===== config.mk =====
export PLATFORM = ihp-sg13g2
export DESIGN_NAME = instr_mem_loader
export DESIGN_NICKNAME = d
export VERILOG_FILES = /design/src/rtl/instr_mem_pkg.sv /design/src/rtl/instr_mem_loader.sv
export SDC_FILE = /design/constraint.sdc
export NUM_CORES = 1
export LEC_CHECK = 0
export BUFFER_PORTS_ARGS = -buffer_cell sg13g2_buf_4
export CAP_MARGIN = 20
export CORE_MARGIN = 25
export CORE_UTILIZATION = 35
export DETAILED_ROUTE_END_ITERATION = 7
export GPL_TIMING_DRIVEN = 1
export SETUP_SLACK_MARGIN = 0.5
export SLEW_MARGIN = 20
export SYNTH_ARGS = -nofsm -noshare
export SYNTH_HDL_FRONTEND = slang
export SYNTH_SLANG_ARGS = --single-unit

===== constraint.sdc =====
create_clock -name clk -period 1.6 [get_ports clk]
set_clock_uncertainty 0.1 [all_clocks]
set_input_delay 0.32 -clock clk [delete_from_list [all_inputs] [get_ports clk]]
set_output_delay 0.32 -clock clk [all_outputs]
set_load 0.03 [all_outputs]

===== src/rtl/instr_mem_pkg.sv =====
// Shared definitions for the instruction-memory loader and the instruction RAM.
// Holds:
//   ADDR_W, DEPTH_WORDS  byte-address width and word depth of the instruction RAM
//   NOP_INSTR            RV32I "addi x0,x0,0", used to fill the RAM on init
//   loader_state_t       loader FSM state encoding
package instr_mem_pkg;

    localparam int ADDR_W      = 8;
    localparam int DEPTH_WORDS = 64;

    localparam logic [31:0] NOP_INSTR = 32'h0000_0013;

    typedef enum logic [1:0] {
        ST_IDLE  = 2'd0,
        ST_RECV  = 2'd1,
        ST_WRITE = 2'd2,
        ST_DONE  = 2'd3
    } loader_state_t;

endpackage


===== src/rtl/instr_mem_loader.sv =====
// Loads a program into the instruction RAM from a host byte stream.
// Bytes arrive little-endian; every four accepted bytes form one 32-bit word
// which is written to the RAM in a dedicated single write cycle. The core is
// held in reset from power-up (and during any load) until a session completes.
// Ports:
//   clk, rst   clock and synchronous active-high reset
//   start      request a session; num_words sampled with it (legal 1..DEPTH_WORDS)
//   in_valid, in_data, in_ready   byte-stream handshake
//   we, waddr, wdata              RAM write port
//   cpu_hold   core reset hold
//   busy       high during RECV and WRITE
//   done       one-cycle pulse closing a session
//   err        sticky: last start had an illegal num_words
module instr_mem_loader
    import instr_mem_pkg::*;
(
    input  logic              clk,
    input  logic              rst,
    input  logic              start,
    input  logic [6:0]        num_words,
    input  logic              in_valid,
    input  logic [7:0]        in_data,
    output logic              in_ready,
    output logic              we,
    output logic [ADDR_W-1:0] waddr,
    output logic [31:0]       wdata,
    output logic              cpu_hold,
    output logic              busy,
    output logic              done,
    output logic              err
);

    localparam logic [6:0] MAX_WORDS = 7'(DEPTH_WORDS);

    loader_state_t state_reg, state_next;
    logic [1:0]    byte_idx_reg, byte_idx_next;
    logic [6:0]    word_cnt_reg, word_cnt_next;
    logic [6:0]    num_words_reg, num_words_next;
    logic [31:0]   wdata_reg, wdata_next;
    logic          err_reg, err_next;
    logic          cpu_hold_reg, cpu_hold_next;

    always_ff @(posedge clk) begin
        if (rst) begin
            state_reg     <= ST_IDLE;
            byte_idx_reg  <= 2'd0;
            word_cnt_reg  <= 7'd0;
            num_words_reg <= 7'd0;
            wdata_reg     <= 32'd0;
            err_reg       <= 1'b0;
            cpu_hold_reg  <= 1'b1;
        end else begin
            state_reg     <= state_next;
            byte_idx_reg  <= byte_idx_next;
            word_cnt_reg  <= word_cnt_next;
            num_words_reg <= num_words_next;
            wdata_reg     <= wdata_next;
            err_reg       <= err_next;
            cpu_hold_reg  <= cpu_hold_next;
        end
    end

    always_comb begin
        state_next     = state_reg;
        byte_idx_next  = byte_idx_reg;
        word_cnt_next  = word_cnt_reg;
        num_words_next = num_words_reg;
        wdata_next     = wdata_reg;
        err_next       = err_reg;
        cpu_hold_next  = cpu_hold_reg;

        case (state_reg)
            ST_IDLE: begin
                if (start) begin
                    if ((num_words != 7'd0) && (num_words <= MAX_WORDS)) begin
                        num_words_next = num_words;
                        word_cnt_next  = 7'd0;
                        byte_idx_next  = 2'd0;
                        err_next       = 1'b0;
                        cpu_hold_next  = 1'b1;
                        state_next     = ST_RECV;
                    end else begin
                        // Rejected request leaves cpu_hold alone so a running
                        // program is not disturbed by a bad host command.
                        err_next = 1'b1;
                    end
                end
            end

            ST_RECV: begin
                // in_ready is high for the whole state, so in_valid alone
                // decides whether the handshake fires.
                if (in_valid) begin
                    wdata_next[8*byte_idx_reg +: 8] = in_data;
                    byte_idx_next = byte_idx_reg + 2'd1;  // wraps 3 -> 0
                    if (byte_idx_reg == 2'd3) begin
                        state_next = ST_WRITE;
                    end
                end
            end

            ST_WRITE: begin
                word_cnt_next = word_cnt_reg + 7'd1;
                if (word_cnt_next == num_words_reg) begin
                    // Registered so the hold falls in the same cycle as done.
                    cpu_hold_next = 1'b0;
                    state_next    = ST_DONE;
                end else begin
                    state_next = ST_RECV;
                end
            end

            ST_DONE: begin
                state_next = ST_IDLE;
            end

            default: begin
                state_next = ST_IDLE;
            end
        endcase
    end

    assign in_ready = (state_reg == ST_RECV);
    assign we       = (state_reg == ST_WRITE);
    assign busy     = (state_reg == ST_RECV) || (state_reg == ST_WRITE);
    assign done     = (state_reg == ST_DONE);
    assign waddr    = {word_cnt_reg[ADDR_W-3:0], 2'b00};
    assign wdata    = wdata_reg;
    assign err      = err_reg;
    assign cpu_hold = cpu_hold_reg;

endmodule


===== ihp-sg13g2_excerpts/config.mk =====
# Excerpt of ihp-sg13g2/config.mk
# A value set with ?= is a default, which the design's own settings replace.
export DONT_USE_CELLS += \
sg13g2_lgcp_1 \
sg13g2_sighold \
sg13g2_slgcp_1 \
sg13g2_dfrbp_2
export MIN_ROUTING_LAYER    ?= Metal2
export MAX_ROUTING_LAYER    ?= Metal5

===== ihp-sg13g2_excerpts/tech.lef =====
# Excerpt of ihp-sg13g2/lef/sg13g2_tech.lef
LAYER Metal2
  TYPE ROUTING ;
  DIRECTION VERTICAL ;
  PITCH 0.48 ;
  WIDTH 0.20 ;
END Metal2
LAYER Metal3
  TYPE ROUTING ;
  DIRECTION HORIZONTAL ;
  PITCH 0.42 ;
  WIDTH 0.20 ;
END Metal3
LAYER Metal4
  TYPE ROUTING ;
  DIRECTION VERTICAL ;
  PITCH 0.48 ;
  WIDTH 0.20 ;
END Metal4
LAYER Metal5
  TYPE ROUTING ;
  DIRECTION HORIZONTAL ;
  PITCH 0.42 ;
  WIDTH 0.20 ;
END Metal5
# Excerpt of ihp-sg13g2/lef/sg13g2_stdcell.lef
SITE CoreSite
  CLASS CORE ;
  SIZE 0.48 BY 3.78 ;
END CoreSite

===== ihp-sg13g2_excerpts/setRC.tcl =====
# Excerpt of ihp-sg13g2/setRC.tcl
# kohm/um and pF/um, for estimates until the routed wires are extracted.
set_layer_rc -layer Metal2 -resistance 2.53519E-03 -capacitance 1.69121E-04
set_layer_rc -layer Metal3 -resistance 1.54329E-03 -capacitance 1.82832E-04
set_layer_rc -layer Metal4 -resistance 6.31424E-04 -capacitance 1.66454E-04
set_layer_rc -layer Metal5 -resistance 6.84051E-04 -capacitance 8.57431E-05
set_wire_rc -signal -resistance 2.07259E-03 -capacitance 1.73072E-04
set_wire_rc -clock -resistance 2.48603E-03 -capacitance 1.44812E-04

===== ihp-sg13g2_excerpts/cells.lib =====
/* An excerpt, not the whole library; the values are those that the flow read. Cells: for some kinds
   of gate, the type with the most instances after synthesis (run 1). It also covers part of the
   worst setup path after synthesis (run 1). Delay tables are given for some arcs of that path. Of
   an arc's conditions, only those that set its delay on the path are kept. The other tables are
   samples, cut to their first index points. Everything else is left out. */
/* ihp-sg13g2/lib/sg13g2_stdcell_typ_1p20V_25C.lib */
library (sg13g2_stdcell_typ_1p20V_25C) {
  delay_model : table_lookup;
  capacitive_load_unit (1,pf);
  leakage_power_unit : "1pW";
  time_unit : "1ns";
  voltage_unit : "1V";
  nom_temperature : 25;
  nom_voltage : 1.2;
  operating_conditions (sg13g2_stdcell_typ_1p20V_25C) {
    process : 1;
    temperature : 25;
    voltage : 1.2;
  }
  lu_table_template (TIMING_DELAY_7x7ds1) {
    variable_1 : input_net_transition;
    variable_2 : total_output_net_capacitance;
  }
  power_lut_template (passive_POWER_7x1ds1) {
    variable_1 : input_transition_time;
  }
  cell (sg13g2_a21oi_1) {
    area : 9.072;
    cell_leakage_power : 114.477;
    pin (Y) {
      direction : "output";
      function : "!((A1*A2)+B1)";
    }
    pin (A1) {
      direction : "input";
      capacitance : 0.00301392;
    }
    pin (A2) {
      direction : "input";
      capacitance : 0.00304949;
    }
    pin (B1) {
      direction : "input";
      capacitance : 0.00287829;
    }
  }
  cell (sg13g2_buf_1) {
    area : 7.2576;
    cell_leakage_power : 110.317;
    pin (X) {
      direction : "output";
      function : "A";
    }
    pin (A) {
      direction : "input";
      capacitance : 0.00226339;
    }
  }
  cell (sg13g2_dfrbpq_1) {
    area : 48.9888;
    cell_leakage_power : 510.516;
    pin (Q) {
      direction : "output";
      function : "IQ";
    }
    pin (CLK) {
      direction : "input";
      capacitance : 0.00276968;
      internal_power () {
        rise_power (passive_POWER_7x1ds1) {
          index_1 ("0.0186, 0.0966, 0.174");
          values ( \
            "0.0110468, 0.0106605, 0.0106869" \
          );
        }
      }
    }
    pin (D) {
      direction : "input";
      capacitance : 0.00141962;
    }
    pin (RESET_B) {
      direction : "input";
      capacitance : 0.00508666;
    }
    ff (IQ,IQN) {
      clear : "RESET_B'";
      clocked_on : "CLK";
      next_state : "D";
    }
  }
  cell (sg13g2_mux2_1) {
    area : 18.144;
    pin (X) {
      direction : "output";
      function : "(!S*A0)+(S*A1)";
      timing () {
        related_pin : "S";
        timing_sense : negative_unate;
        timing_type : combinational;
        when : "(A0 * !A1)";
        cell_rise (TIMING_DELAY_7x7ds1) {
          index_1 ("0.0186, 0.0966, 0.174, 0.3294, 0.6408, 1.263, 2.5074");
          index_2 ("0.001, 0.0234, 0.039, 0.0648, 0.108, 0.18, 0.3");
          values ( \
            "0.115562, 0.184804, 0.228487, 0.300162, 0.420002, 0.619189, 0.950864", \
            "0.148863, 0.218209, 0.261906, 0.333675, 0.453421, 0.652689, 0.984593", \
            "0.169573, 0.238893, 0.282511, 0.354227, 0.473924, 0.673092, 1.00505", \
            "0.198968, 0.268352, 0.312032, 0.383808, 0.503451, 0.702602, 1.03451", \
            "0.239616, 0.309238, 0.352924, 0.424786, 0.544443, 0.743686, 1.07545", \
            "0.291374, 0.361519, 0.405289, 0.477068, 0.596893, 0.796155, 1.12786", \
            "0.354329, 0.426147, 0.46997, 0.541779, 0.661602, 0.861093, 1.19323" \
          );
        }
      }
    }
    pin (A0) {
      direction : "input";
      capacitance : 0.00278055;
    }
    pin (A1) {
      direction : "input";
      capacitance : 0.00288461;
    }
    pin (S) {
      direction : "input";
      capacitance : 0.00505031;
    }
  }
  cell (sg13g2_nand2_1) {
    area : 7.2576;
    cell_leakage_power : 81.2456;
    pin (Y) {
      direction : "output";
      function : "!(A*B)";
    }
    pin (A) {
      direction : "input";
      capacitance : 0.00288593;
    }
    pin (B) {
      direction : "input";
      capacitance : 0.00297812;
    }
  }
  cell (sg13g2_nand3_1) {
    area : 9.072;
    pin (Y) {
      direction : "output";
      function : "!(A*B*C)";
      timing () {
        related_pin : "A";
        timing_sense : negative_unate;
        timing_type : combinational;
        cell_fall (TIMING_DELAY_7x7ds1) {
          index_1 ("0.0186, 0.0966, 0.174, 0.3294, 0.6408, 1.263, 2.5074");
          index_2 ("0.001, 0.0234, 0.039, 0.0648, 0.108, 0.18, 0.3");
          values ( \
            "0.0439296, 0.180243, 0.273306, 0.426913, 0.684112, 1.11264, 1.82685", \
            "0.0694206, 0.217081, 0.310674, 0.464647, 0.722055, 1.15111, 1.86538", \
            "0.0856332, 0.252329, 0.347774, 0.502035, 0.759518, 1.18809, 1.90242", \
            "0.108146, 0.311207, 0.416124, 0.575859, 0.834069, 1.2623, 1.97746", \
            "0.140848, 0.401689, 0.527262, 0.708536, 0.98259, 1.41476, 2.12781", \
            "0.187646, 0.531913, 0.692326, 0.915855, 1.23504, 1.70455, 2.43509", \
            "0.254861, 0.712685, 0.926169, 1.21319, 1.61689, 2.17871, 2.99382" \
          );
        }
      }
    }
    pin (A) {
      direction : "input";
      capacitance : 0.00287977;
    }
    pin (B) {
      direction : "input";
      capacitance : 0.00300949;
    }
    pin (C) {
      direction : "input";
      capacitance : 0.00297917;
    }
  }
}

# Word level (Yosys, flattened, before mapping)

Cells that the tools add are included.

RAM bits: 0
Logic and storage cells: 55
Input bits: 19
Output and inout bits: 46
Memories: 0
Latch bits: 0
Memory bits (read-only): 0
Register bits after elaboration: 52

Multipliers: 0
Shifts and indexed selects: 2
Muxes and demuxes: 19
Eq/ne operators: 10
Order comparisons: 1
Div/mod/pow operators: 0
Bitwise gates (word level): 0
$add $sub $neg: 3
Reductions and logical operators: 13

Operator list:

| kind                    | count |
|---|---|
| $neg 5->34              | 1 |
| $shift 8x34->32 const A | 1 |
| $shiftx 8x34->32        | 1 |
| $bwmux 32               | 1 |
| $mux 2                  | 8 |
| $mux 7                  | 2 |
| $pmux 7 s2              | 1 |
| $reduce_and 4->1        | 3 |
| $pmux 2 s4              | 1 |
| $add 7x1->7 const B     | 1 |
| $eq 7x7->1              | 1 |
| $le 7x7->1 const B      | 1 |
| $reduce_bool 7->1       | 1 |
| $eq 2x2->1 const B      | 3 |
| $ne 2x2->1 const B      | 3 |
| $reduce_and 3->1        | 2 |
| $mux 1                  | 4 |
| $ne 2x1->1 const B      | 2 |
| $pmux 2 s2              | 1 |
| $reduce_and 2->1        | 2 |
| $reduce_bool 2->1       | 2 |
| $add 2x1->2 const B     | 1 |
| $eq 2x1->1 const B      | 1 |
| $logic_not 2->1         | 1 |
| 3 further kinds         | 3 |

# Longest topological paths before layout

Gate-level depths: netlist (run 1).

Word-level depth: 5
Depth in mapped cells: 6

# Least setup slack after synthesis (run 1)

No wires, ideal clock.

Kind: in2reg
Start point: input num_words[0]
End point: register num_words_reg[3]
Stages on the path: 6
Data required time: 1.376 ns
Path slack: 0.277 ns
Arrival time: 1.099 ns
Path buffers: 1
Cells stage by stage: nor4_1 > a21o_1 > nand3_1 > buf_2 > mux2_1 > nor2b_1

Cells in the longest elaborated chain, start to end: 3
Elaborated cells on any way between the ends: 4

Ends and longest elaborated chain:

| what                                                   | RTL line               | RTL |
|---|---|---|
| start: declaration                                     | instr_mem_loader.sv:20 | `input logic [6:0] num_words,` |
| $le 7x7->1 / $reduce_bool 7->1 (equally long branches) | instr_mem_loader.sv:75 | `if ((num_words != 7'd0) && (num_words <= MAX_WORDS)) begin` |
| $logic_and 1x1->1 (*)                                  | instr_mem_loader.sv:75 |  |
| $reduce_and 3->1 (no line) (*)                         | -                      |  |
| end signal: assignment                                 | instr_mem_loader.sv:56 | `num_words_reg <= num_words_next;` |
| end: declaration                                       | instr_mem_loader.sv:38 | `logic [6:0] num_words_reg, num_words_next;` |

Every way passes the cells marked *; elsewhere a longest branch is shown, timed or not.
A chain may end at the register's enable or synchronous reset.

# Final worst setup path (run 1)

Start point: register state_reg[0]
End point: output busy

Cells in the longest elaborated chain, start to end: 2
Elaborated cells on any way between the ends: 3

Ends and longest elaborated chain:

| what                                            | RTL line                | RTL |
|---|---|---|
| start: declaration                              | instr_mem_loader.sv:35  | `loader_state_t state_reg, state_next;` |
| start signal: assignment                        | instr_mem_loader.sv:53  | `state_reg <= state_next;` |
| $eq 2x1->1 / $eq 2x2->1 (equally long branches) | instr_mem_loader.sv:125 | `assign busy = (state_reg == ST_RECV) \|\| (state_reg == ST_WRITE);` |
| $logic_or 1x1->1 (*)                            | instr_mem_loader.sv:125 |  |
| end: declaration                                | instr_mem_loader.sv:28  | `output logic busy,` |

Marked as above.

# Cells and area after synthesis (run 1), for the excerpt's cell types

Cells by type:

| library cell                  | count | total area (um^2) |
|---|---|---|
| dfrbpq_1                      | 52    | 2547.4 |
| nand2_1                       | 52    | 377.4 |
| a21oi_1                       | 47    | 426.4 |
| buf_1                         | 19    | 137.9 |
| nand3_1                       | 15    | 136.1 |
| mux2_1                        | 5     | 90.7 |
| types not in the excerpt (26) | 105   | 1021.5 |
| all cells                     | 295   | 4737.4 |

# Cell delays on the worst setup path before layout (run 1)

No wires, ideal clock.

Kind: in2reg
Input arrival: 0.3200 ns

Arcs:

| library cell | pins     | transitions  | input transition (ns) | load capacitance (pF) | arc delay (ns) |
|---|---|---|---|---|---|
| nor4_1       | A -> Y   | fall -> rise | 0.0000                | 0.0060                | 0.1688 |
| a21o_1       | A2 -> X  | rise -> rise | 0.1604                | 0.0060                | 0.1541 |
| nand3_1      | A -> Y   | rise -> fall | 0.0423                | 0.0076                | 0.0927 |
| buf_2        | A -> X   | fall -> fall | 0.1069                | 0.0331                | 0.1447 |
| mux2_1       | S -> X   | fall -> rise | 0.0638                | 0.0023                | 0.1389 |
| nor2b_1      | B_N -> Y | rise -> rise | 0.0314                | 0.0014                | 0.0798 |

Arrival time: 1.0990 ns
Data required time: 1.3756 ns
Path slack: 0.2767 ns

==> summary by stage, run 1 <==
Worst setup path
On the critical path, the stage with the largest delay is an instance of dfrbpq_2. The worst endpoint data arrival time is 860 ps. The worst stage delay on the critical path is 210 ps. The element type at the critical path end is an output port. The required time of the critical path is 1180 ps. Traced cell by cell, the critical path runs through nor2b_2, buf_8, or2_2, buf_8. The critical path in this run is classified as flop to output port.

The family of cells with the greatest summed delay on the critical path is simple AND/OR/NAND/NOR gates. The maximum fanout count along the critical path is 5. STA classifies the critical path startpoint as a flop. The cell type with the highest occurrence count on the critical path is buf_8. The critical path contains buffers and inverters numbering 2 combined.

Power
For this design the ratio of total power to cell area is 354 nW/um^2. The largest vdd supply drop is 6.24 mV. The leakage component of the power is 422 nW. The total power is 2.54 mW.

GRT
The total routing resource utilization after global routing is 5.37%. The via count of the first global-routing pass came to 2499. The pin count of the biggest net entering global routing is 9. The initial antenna violation count is 0. For this run the aggregate overflow at the end of global routing stands at 0. The first global-routing pass estimated 16900 um of wire.

Synthesis
The biggest area contributor in the post-synthesis netlist is dfrbpq_1. By area the synthesized netlist is led by dfrbpq_1 54%, a21oi_1 9.0%, nand2_1 8.0%. The average footprint of a synthesized cell is 16.1 sq um. The number of synthesized register bits is 52. The number of different library cells in the post-synthesis netlist is 32. The sequential share of the synthesized area is 53.8%.

For this run, the number of Yosys warnings is 1. Synthesis handed over a netlist of 295 instances. In this run the biggest area consumer among cell types represents 53.8% of the synthesized area. Summing every instance area after synthesis gives 4740 sq um.

Clock network
TritonCTS built the clock tree. The total clock buffers created by CTS is 9. The maximum level of the CTS H-tree is 3. The clock edge transition at the registers on the reported setup and hold paths is 50 ps. The cell at the root of the clock tree is buf_4.

For this design, the CTS-stage hold fixing added 0 buffers. Clock tree synthesis found a total of 52 sinks. The buffer levels on the longest clock path is 2. The insertion delay to the later sink of the worst-skew pair is 240 ps.

Detailed routing
In this run the remaining antenna-violating nets after routing total 0. The DRC violation count after routing is 0. The via count is 2369. The post-detailed-routing wire length is 10900 um.

After detailed routing, the number of vias per cell comes to 5.15. The Metal4 wirelength from detailed routing is 84 um. The length of routed wiring on Metal2 is 6350 um. The first routing iteration left 82 violations.

After detailed routing, the Metal3 layer carries 4490 um of wire. The per-cell routed wire length is 23.8 um. The detailed-routing iteration count for the pre-antenna-repair pass is 4.

Timing
The hold violation total from the final report came to 0. The number of max-fanout violations in the final report is 0. The max-slew violation count is 0. The share of the clock period used by the worst path after layout is 79.7%.

The number of setup violations in the final report is 0. Static timing analysis puts the maximum clock frequency at 784 MHz. The final critical-path required period is 1280 ps. The measured slew at the worst slew-check pin is 206 ps.

After layout, the worst setup slack is 325 ps. In the final timing run, aggregate negative setup slack is 0 ps. Setup repair after global routing could not meet its margin everywhere. The relative slew slack is 91.8%.

Cells and area
The layout overhead on the synthesized area is 51.3%. The register with the most flip-flops in the layout has 32 of them. The repair_antennas step left the layout with diodes totalling 0. The share of cells above drive strength 1 is 40.4%.

In the final design database the tool counted 474 nets. The area of all placed cells without fillers is 7170 sq um.

Floorplanning
The initial core utilization is 36.1%. The count of standard-cell rows is 30. The core footprint is 13100 sq um.

The die covers 27700 sq um. During I/O placement, the number of pins put on the boundary was 65. For this floorplan the total number of well-tap instances is 0.

The floorplan die height is 166 um. From left edge to right edge, the die measures 166 um.

Status
The flow ran to the end, and the final reports show no timing, DRC or antenna violations.

Run
The tool flagged a number of max-cap violations equal to 0.

Placed design
The placer congestion estimate is 0.508. The count of buffers from port buffering is 62. The instance area after placement is 6170 sq um. OpenSTA, run right after detailed placement, puts the worst setup slack at 180 ps. The wire-length estimate of the detail-placed layout is 8470 um.

Hold path
The min-delay analysis places its worst path in the category input port to flop.
cell usage after synthesis:
cell      count
o21ai_1      11
or4_1         1
nand3_1      15
nand4_1       3
and2_1        2
mux2_1        5
a21o_1        2
or3_1         1
and4_1        1
xor2_1        1
a22oi_1       1
nand2_1      52
inv_1         9
nor2b_2       1
tiehi         1
xnor2_1       5
a21oi_1      47
nand2b_1     21
nor2_1       11
nor2b_1       9
nor4_1        5
a221oi_1      5
nor2_2        1
and3_1        1
nand3b_1      1
dfrbpq_1     52
buf_2         3
buf_1        19
or2_1         2
nor3_2        2
tielo         1
nor3_1        4
report_power, final:
group	switching, mW	internal (mW)
registers	0.0115	1.77
clock network	0.300	0.236
logic	0.109	0.104
total	0.421	2.11
worst min-delay path: stages:
cell     delay (ps)
buf_4            60
nand3_1          30
a21oi_1          50
kinds of logic (layout without fill, tap and decap cells):
logic type,after synthesis,in the layout,synth area share (%)
mux,5,5,1.91
buf+inv,31,144,4.52
xor+xnor,6,6,1.84
other cells,2,54,0.306
flops,52,52,53.8
compound gates,66,66,13.4
simple gates,133,133,24.2
repair_timing:
action | CTS | global route
gates resized for setup | 49 | 55
pin swaps | 18 | 33
setup buffers | 28 | 2
setup endpoints to repair | 54 | 56
path summary, 6_finish.rpt:
| check | from | endpoint | slack [ps] | cells after the start |
|---|---|---|---|---|
| worst max-delay path | state_reg[0] | busy | 320 | 4 |
| worst min-delay path | num_words[5] | num_words_reg[5] | 150 | 3 |
| worst max register to register | word_cnt_reg[1] | state_reg[1] | 340 | 5 |
| worst min register to register | wdata[25] | wdata[25] | 210 | 2 |
cell usage in the layout (no fill, tap or decap), types with 2 or more instances in the layout:
cell,Yosys,layout
nor2b_2,1,2
nor3_2,2,3
buf_1,19,27
buf_16,0,3
nor2b_1,9,8
nand2b_1,21,21
nand2_1,52,17
a221oi_1,5,5
nor4_2,0,3
mux2_1,5,5
buf_2,3,14
and2_1,2,2
inv_1,9,10
nand3_1,15,15
tiehi,1,52
nor3_1,4,3
buf_4,0,70
a21oi_2,0,21
dfrbpq_1,52,43
o21ai_1,11,11
nor4_1,5,2
nor2_2,1,3
dfrbpq_2,0,9
buf_8,0,17
tielo,1,2
nand4_1,3,3
inv_2,0,2
a21oi_1,47,26
a21o_1,2,2
nand2_2,0,35
xnor2_1,5,5
nor2_1,11,9
metal layers:
metal   GRT usage [%]  vias up  share of wire, %
Metal1              -     1310                 -
Metal4              0        0              0.77
Metal2           14.1     1045                58
Metal3           8.04       14                41
Metal5              0        -                 0
per-stage QoR:
stage	instances	utilization [%]	hold WS, ps
CTS	458	51.9	141
global placement	414	47.0	189
global route	460	54.6	133
finish	460	54.6	155
detailed placement	414	47.0	196
floorplan	347	-	188
layout make-up:
class | instances | area, sq um
Sequential cell | 52 | 2560
Timing Repair Buffer | 119 | 1720
Tie cell | 54 | 392
Fill cell | 730 | 5950
Clock inverter | 4 | 21.8
Clock buffer | 12 | 152
Inverter | 9 | 58.1
Multi-Input combinational cell | 210 | 2260
Note: power is estimated with default switching activity, not from simulation.
==> inputs of run 2 (changes only) <==
==> constraint.sdc (replaced) <==
create_clock -name clk -period 1.35 [get_ports clk]
set_clock_uncertainty 0.1 [all_clocks]
set_input_delay 0.27 -clock clk [delete_from_list [all_inputs] [get_ports clk]]
set_output_delay 0.27 -clock clk [all_outputs]
set_load 0.03 [all_outputs]
==> run 2 against run 1 <==
Routed wire length increased by 13%. Sequential power rose by 19%. Design area up 12%. Via count grew 12%. Sequential share of layout area fell by 3.2 points. Power rose by 21%. Critical path depth is 2 higher. Register-to-register slack lost 280 ps. Core utilization grew 6.7 points. Global-route usage grew 0.42 points.
==> summary by stage, run 2 (synthesis results as in run 1) <==
Cells and area
The net total in the final layout was 519 (was 474). The number of cells in the finished layout apart from fillers was 505 (was 460). The layout overhead on the synthesized area came to 70.0% (was 51.3%). The most common cell after layout, fill and taps aside is buf_1 (was buf_4). The fill cell instance count of the final layout is 680 (was 730). The share of cells above drive strength 1 is 47.1% (was 40.4%). The area of all placed cells without fillers came to 8050 sq um (was 7170 sq um). The total inserted antenna cells is 0 (unchanged). Most used cells in the layout excluding fill and tap cells: 70 x buf_1, 53 x buf_8, 52 x tiehi (was 70 x buf_4, 52 x tiehi, 43 x dfrbpq_1). The flip-flop count of the largest register after layout is 32 (unchanged).

Timing
The relative slew slack is 90.6% (was 91.8%). The hold violation total from the final report is 0 (unchanged). The measured slew at the worst slew-check pin is 235 ps (was 206 ps).

The max-slew violation count came to 0 (unchanged). The number of setup violations in the final report came to 0 (unchanged). The number of max-fanout violations in the final report is 0 (unchanged). The worst path in the final design needs a cycle of 1290 ps, including I/O delays and setup. Unrepaired setup endpoints after global routing: yes (unchanged). The share of the clock period used by the worst path after layout is 95.7%.

The maximum clock rate is 774 MHz.

Clock network
The cell at the root of the clock tree is buf_4 (unchanged). The total clock buffers created by CTS is 9 (unchanged). The TritonCTS clock tree is built (unchanged). The clock net sink count is 52 (unchanged).

The maximum level of the CTS H-tree is 3 (unchanged). The buffer levels on the longest clock path came to 2 (unchanged). The insertion delay to the later sink of the worst-skew pair is 240 ps (about the same). The clock edge transition at the registers on the reported setup and hold paths came to 60 ps (was 50 ps). The number of hold buffers added after cts is 0 (unchanged).

Floorplanning
The inserted tap cell count was 0 (unchanged). The count of standard-cell rows is 30 (unchanged). The width of the die came to 166 um (unchanged).

The number of ports placed on the die boundary is 65 (unchanged). The floorplan die height came to 166 um (unchanged). The die area is 27700 sq um (unchanged). The initial core utilization came to 36.1% (unchanged). The core footprint is 13100 sq um (unchanged).

Worst setup path
The source of the worst register-to-register timing path is word_cnt_reg[0] (was word_cnt_reg[1]). The register-to-register setup slack came to 60 ps (was 340 ps). The element type at the critical path end is a flop (was output port). The worst endpoint data arrival time was 1290 ps (was 860 ps). The element type at the critical path start is a flop (unchanged).

The number of cells on the worst reg-to-reg path was 6 (was 5). The critical setup path kind is flop to flop (was flop to output port). The reg-to-reg endpoint is state_reg[1] (unchanged). The maximum fanout count along the critical path was 7 (was 5). The required time of the critical path came to 1350 ps (was 1180 ps).

GRT
The first-pass GRT wire length came to 18400 um (was 16900 um). The initial antenna violation count is 0 (unchanged). The global route total overflow is 0 (unchanged). The pin count of the biggest net entering global routing was 9 (unchanged). The via count of the first global-routing pass came to 2713 (was 2499).

The total routing resource utilization after global routing is 5.79% (was 5.37%).

Detailed routing
The routed length on Metal3 is 4690 um (was 4490 um). The number of DRC markers after the initial detailed-route iteration is 130 (was 82). The detailed-routing iteration count for the pre-antenna-repair pass came to 4 (unchanged). The length of routed wiring on Metal2 is 7430 um (was 6350 um). The per-cell routed wire length is 24.4 um (was 23.8 um). The number of nets with antenna violations after detailed routing is 0 (unchanged). The routed via count divided by cell count was 5.23 (was 5.15). The Metal4 wirelength from detailed routing was 170 um (was 84 um). The DRC violation count after routing was 0 (unchanged). The post-detailed-routing wire length is 12300 um (was 10900 um). The via count came to 2642 (was 2369).

Placed design
The count of buffers from port buffering is 62 (unchanged). The post-placement cell count is 420 (was 414). The instance area after placement is 6230 sq um (was 6170 sq um).

The placer congestion estimate was 0.496 (was 0.508). The half-perimeter wire length after detailed placement was 8650 um (was 8470 um).

Power
The reported net switching power was 519 uW (was 421 uW). The part of the total power dissipated in the clock network is 20.9% (was 21.2%). The sequential cell fraction of total power was 69.3% (was 70.4%).

The leakage component of the power came to 390 nW (was 422 nW). The net switching fraction of the power was 16.9% (was 16.6%). The largest vdd supply drop is 4.29 mV (was 6.24 mV).

The portion of total power attributed to combinational logic is 9.8% (was 8.4%). The ratio of total power to cell area is 381 nW/um^2 (was 354 nW/um^2). The internal power summed over all cells came to 2.55 mW (was 2.11 mW).

Hold path
The path category of the worst min-delay check is input port to flop (unchanged). The endpoint of the worst hold-timing path is wdata[19] (was num_words_reg[5]). The number of cells on the worst hold path is 3 (unchanged). The start point of the worst min-delay path is in_data[3] (was num_words[5]).

Run
The max-cap violation count was 0 (unchanged).

Status
Run status: finished clean (unchanged).
[run 2: layout make-up]
cell class | count | area, sq um | area share [%]
Sequential cell | 52 | 2620 | 32.6
Timing Repair Buffer | 164 | 2460 | 30.6
Multi-Input combinational cell | 210 | 2340 | 29.0
Tie cell | 54 | 392 | 4.87
Clock buffer | 12 | 152 | 1.89
Inverter | 9 | 63.5 | 0.789
Clock inverter | 4 | 21.8 | 0.270
[run 2: routing by layer]
metal	track usage (%)	vias up	part of all wire, %
Metal5	0	-	0.24
Metal3	8.45	38	38
Metal4	0	6	1.4
Metal2	15.5	1194	60
Metal1	-	1404	-
[run 2: power by group through the flow]
stage / Combinational, mW / Clock, mW / Sequential (mW)
CTS: 0.260 / 0.653 / 2.12
floorplan: 0.109 / 0 / 2.15
detailed placement: 0.207 / 0 / 2.15
global placement: 0.206 / 0 / 2.15
finish: 0.301 / 0.640 / 2.13
global route: 0.324 / 0.711 / 2.12
[run 2: timing repair]
| item | in CTS | in global routing |
|---|---|---|
| setup buffers | 44 | 25 |
| setup endpoints to repair | 96 | 96 |
| resized for setup | 135 | 57 |
| pin swaps | 43 | 24 |
[run 2: worst max-delay path, stage by stage (launching register included)]
cell and delay (ps):
dfrbpq_2 210, buf_2 120, nand2_1 100, or3_1 150, a21o_1 130, or4_1 220, a221oi_1 140
[run 2: stage by stage]
step	total power [mW]	setup WS [ps]	setup TNS, ps	util (%)	hold WS (ps)
final	3.07	58.5	0	61.4	124
after detailed placement	2.35	15.7	0	47.5	195
after global routing	3.16	-20.2	-20.2	61.4	105
after floorplan	2.26	134	0	-	188
after global placement	2.35	49.9	0	47.5	192
after CTS	3.04	46.8	0	57.2	115
[run 2: worst max path at each step]
stage	start	to	slack [ps]	cells after the start
floorplan	num_words[0]	num_words_reg[3]	130	6
global placement	num_words[0]	num_words_reg[2]	50	7
detailed placement	num_words[0]	word_cnt_reg[1]	20	7
CTS	word_cnt_reg[2]	state_reg[1]	50	5
global route	word_cnt_reg[0]	state_reg[1]	-20	6
finish	word_cnt_reg[0]	state_reg[1]	60	6
==> inputs of run 3 (changes only) <==
--- a/config.mk
+++ b/config.mk
@@ -5,11 +5,12 @@
 export SDC_FILE = /design/constraint.sdc
 export NUM_CORES = 1
 export LEC_CHECK = 0
-export BUFFER_PORTS_ARGS = -buffer_cell sg13g2_buf_4
 export CAP_MARGIN = 20
 export CORE_MARGIN = 25
 export CORE_UTILIZATION = 35
+export CTS_BUF_LIST = sg13g2_buf_8
 export DETAILED_ROUTE_END_ITERATION = 7
+export DONT_BUFFER_PORTS = 1
 export GPL_TIMING_DRIVEN = 1
 export SETUP_SLACK_MARGIN = 0.5
 export SLEW_MARGIN = 20
==> run 3 against run 2 <==
Clock power up 42%. Fmax down 0.87%. Non-clock buffer count down 101. Flip-flop and latch count unchanged. Combinational power down 48%. Register-to-register slack about the same. Design area down 20%. Largest cell class unchanged. Setup slack worse by 11 ps. Via count down 12%. Power up 4.7%. Routed wire length down 9.0%.
==> summary by stage, run 3 (synthesis results as in run 1) <==
GRT
The initial antenna violation count was 0 (unchanged). The global route total overflow is 0 (unchanged). The via count of the first global-routing pass was 2340 (was 2713).

The total routing resource utilization after global routing is 5.48% (was 5.79%). The pin count of the biggest net entering global routing is 56 (was 9). The first-pass GRT wire length is 17100 um (was 18400 um).

Timing
The relative slew slack is 90.5% (was 90.6%). The hold violation total from the final report is 0 (unchanged). The final total negative setup slack is 0 ps (unchanged). The max-slew violation count is 0 (unchanged). The number of setup violations in the final report is 0 (unchanged).

The share of the clock period used by the worst path after layout is 96.5% (was 95.7%). The final critical-path required period was 1300 ps (was 1290 ps). Unrepaired setup endpoints after global routing: yes (unchanged).

The maximum clock rate is 768 MHz (was 774 MHz). The number of max-fanout violations in the final report is 0 (unchanged). The measured slew at the worst slew-check pin came to 239 ps (was 235 ps).

Floorplanning
The die area came to 27700 sq um (unchanged). The width of the die is 166 um (unchanged). The inserted tap cell count is 0 (unchanged). The count of standard-cell rows is 30 (unchanged). The floorplan die height is 166 um (unchanged).

The number of ports placed on the die boundary is 65 (unchanged). The initial core utilization is 36.1% (unchanged). The core footprint came to 13100 sq um (unchanged).

Hold path
The path category of the worst min-delay check is input port to flop (unchanged).

Cells and area
The share of cells above drive strength 1 is 40.1% (was 47.1%). Most used cells in the layout excluding fill and tap cells: 52 x tiehi, 41 x dfrbpq_2, 31 x buf_8 (was 70 x buf_1, 53 x buf_8, 52 x tiehi). The layout overhead on the synthesized area is 36.3% (was 70.0%). The net total in the final layout is 418 (was 519). The most common cell after layout, fill and taps aside is tiehi (was buf_1). The total inserted antenna cells is 0 (unchanged). The area of all placed cells without fillers was 6460 sq um (was 8050 sq um).

The fill cell instance count of the final layout was 778 (was 680). The flip-flop count of the largest register after layout was 32 (unchanged).

Power
The ratio of total power to cell area came to 498 nW/um^2 (was 381 nW/um^2). The total power is 3.21 mW (was 3.07 mW). The internal power summed over all cells came to 2.71 mW (was 2.55 mW). The largest vdd supply drop is 3.46 mV (was 4.29 mV).

The portion of total power attributed to combinational logic came to 4.9% (was 9.8%). The net switching fraction of the power was 15.8% (was 16.9%). The sequential cell fraction of total power is 66.9% (was 69.3%). The leakage component of the power came to 453 nW (was 390 nW). The reported net switching power was 506 uW (was 519 uW).

The part of the total power dissipated in the clock network is 28.2% (was 20.9%).

Status
Run status: finished clean (unchanged).

Placed design
The half-perimeter wire length after detailed placement is 8020 um (was 8650 um). The instance area after placement was 5310 sq um (was 6230 sq um). The count of buffers from port buffering is 0 (was 62). The placer congestion estimate came to 0.505 (was 0.496).

Run
The max-cap violation count is 0 (unchanged).

Worst setup path
The critical setup path kind is flop to flop (unchanged). The highest-delay cell along the critical path is or4_1 (unchanged). The maximum fanout count along the critical path came to 4 (was 7). The element type at the critical path end was a flop (unchanged). The worst stage delay on the critical path is 210 ps (was 220 ps). Cell-by-cell listing of the critical path: nand4_1, buf_2, nor4_2, a21oi_2, or4_1, a221oi_1 (was buf_2, nand2_1, or3_1, a21o_1, or4_1, a221oi_1). The element type at the critical path start is a flop (unchanged). The required time of the critical path is 1280 ps (was 1350 ps). The family of cells with the greatest summed delay on the critical path is simple AND/OR/NAND/NOR gates (unchanged). The worst endpoint data arrival time is 1230 ps (was 1290 ps). The buffer and inverter count on the worst path is 1 (unchanged).

Clock network
The cell at the root of the clock tree is buf_8 (was buf_4). The maximum level of the CTS H-tree is 3 (unchanged). The clock edge transition at the registers on the reported setup and hold paths is 30 ps (was 60 ps). The buffer levels on the longest clock path came to 2 (unchanged). The total clock buffers created by CTS came to 9 (unchanged). The insertion delay to the later sink of the worst-skew pair came to 180 ps (was 240 ps). The clock net sink count is 52 (unchanged). The TritonCTS clock tree is built (unchanged).

Detailed routing
The per-cell routed wire length was 27.8 um (was 24.4 um). The number of DRC markers after the initial detailed-route iteration is 100 (was 130). The detailed-routing iteration count for the pre-antenna-repair pass is 4 (unchanged). The Metal4 wirelength from detailed routing came to 320 um (was 170 um). The routed via count divided by cell count is 5.73 (was 5.23). The DRC violation count after routing came to 0 (unchanged). The via count is 2316 (was 2642).

The length of routed wiring on Metal2 is 6390 um (was 7430 um). The routed length on Metal3 is 4500 um (was 4690 um). The post-detailed-routing wire length came to 11200 um (was 12300 um). The number of nets with antenna violations after detailed routing was 0 (unchanged).
run 3: cell count changes in the layout (fill, tap and decap cells not counted), sizes merged:
cell	change
inv	+3
buf	-104
run 3: per-stage QoR:
stage	worst slack (ps)	util (%)	hold slack [ps]	std cells
5_1_grt	-5.91	49.2	54.6	404
3_3_place_gp	61.2	40.5	200	356
6_report	47.1	49.2	47.0	404
4_1_cts	142	46.5	59.0	395
3_5_place_dp	53.6	40.5	219	356
2_1_floorplan	134	-	188	347
run 3: routing by layer:
metal / global-route usage, % / part of all wire [%]
Metal2: 14.5 / 57
Metal5: 0 / 0
Metal3: 8.01 / 40
Metal4: 0.127 / 2.9
run 3: repair_timing:
action	CTS	global route
hold buffers	0	0
pin swaps	43	25
setup buffers	23	9
resized for setup	72	72
endpoints found under the hold margin	0	0
endpoints found under the setup margin	67	90
run 3: power by group through the flow:
stage / Sequential [mW] / Clock, mW / Combinational, mW
2_1_floorplan: 2.15 / 0 / 0.109
3_3_place_gp: 2.16 / 0 / 0.110
3_5_place_dp: 2.16 / 0 / 0.111
4_1_cts: 2.14 / 0.938 / 0.135
5_1_grt: 2.15 / 0.996 / 0.173
6_report: 2.15 / 0.907 / 0.158
run 3: layout make-up:
class | instances | area, sq um | share of cell area (%)
Sequential cell | 52 | 2620 | 40.6
Inverter | 9 | 63.5 | 0.984
Clock inverter | 7 | 38.1 | 0.590
Timing Repair Buffer | 63 | 884 | 13.7
Tie cell | 54 | 392 | 6.07
Multi-Input combinational cell | 210 | 2240 | 34.8
Clock buffer | 9 | 212 | 3.29
run 3: path summary, 6_finish.rpt:
path | startpoint | cells past startpoint | to | slack (ps)
max | word_cnt_reg[3] | 6 | state_reg[1] | 50
min | rst | 1 | wdata[19] | 50
max reg2reg | word_cnt_reg[3] | 6 | state_reg[1] | 50
min reg2reg | num_words_reg[5] | 2 | num_words_reg[5] | 220
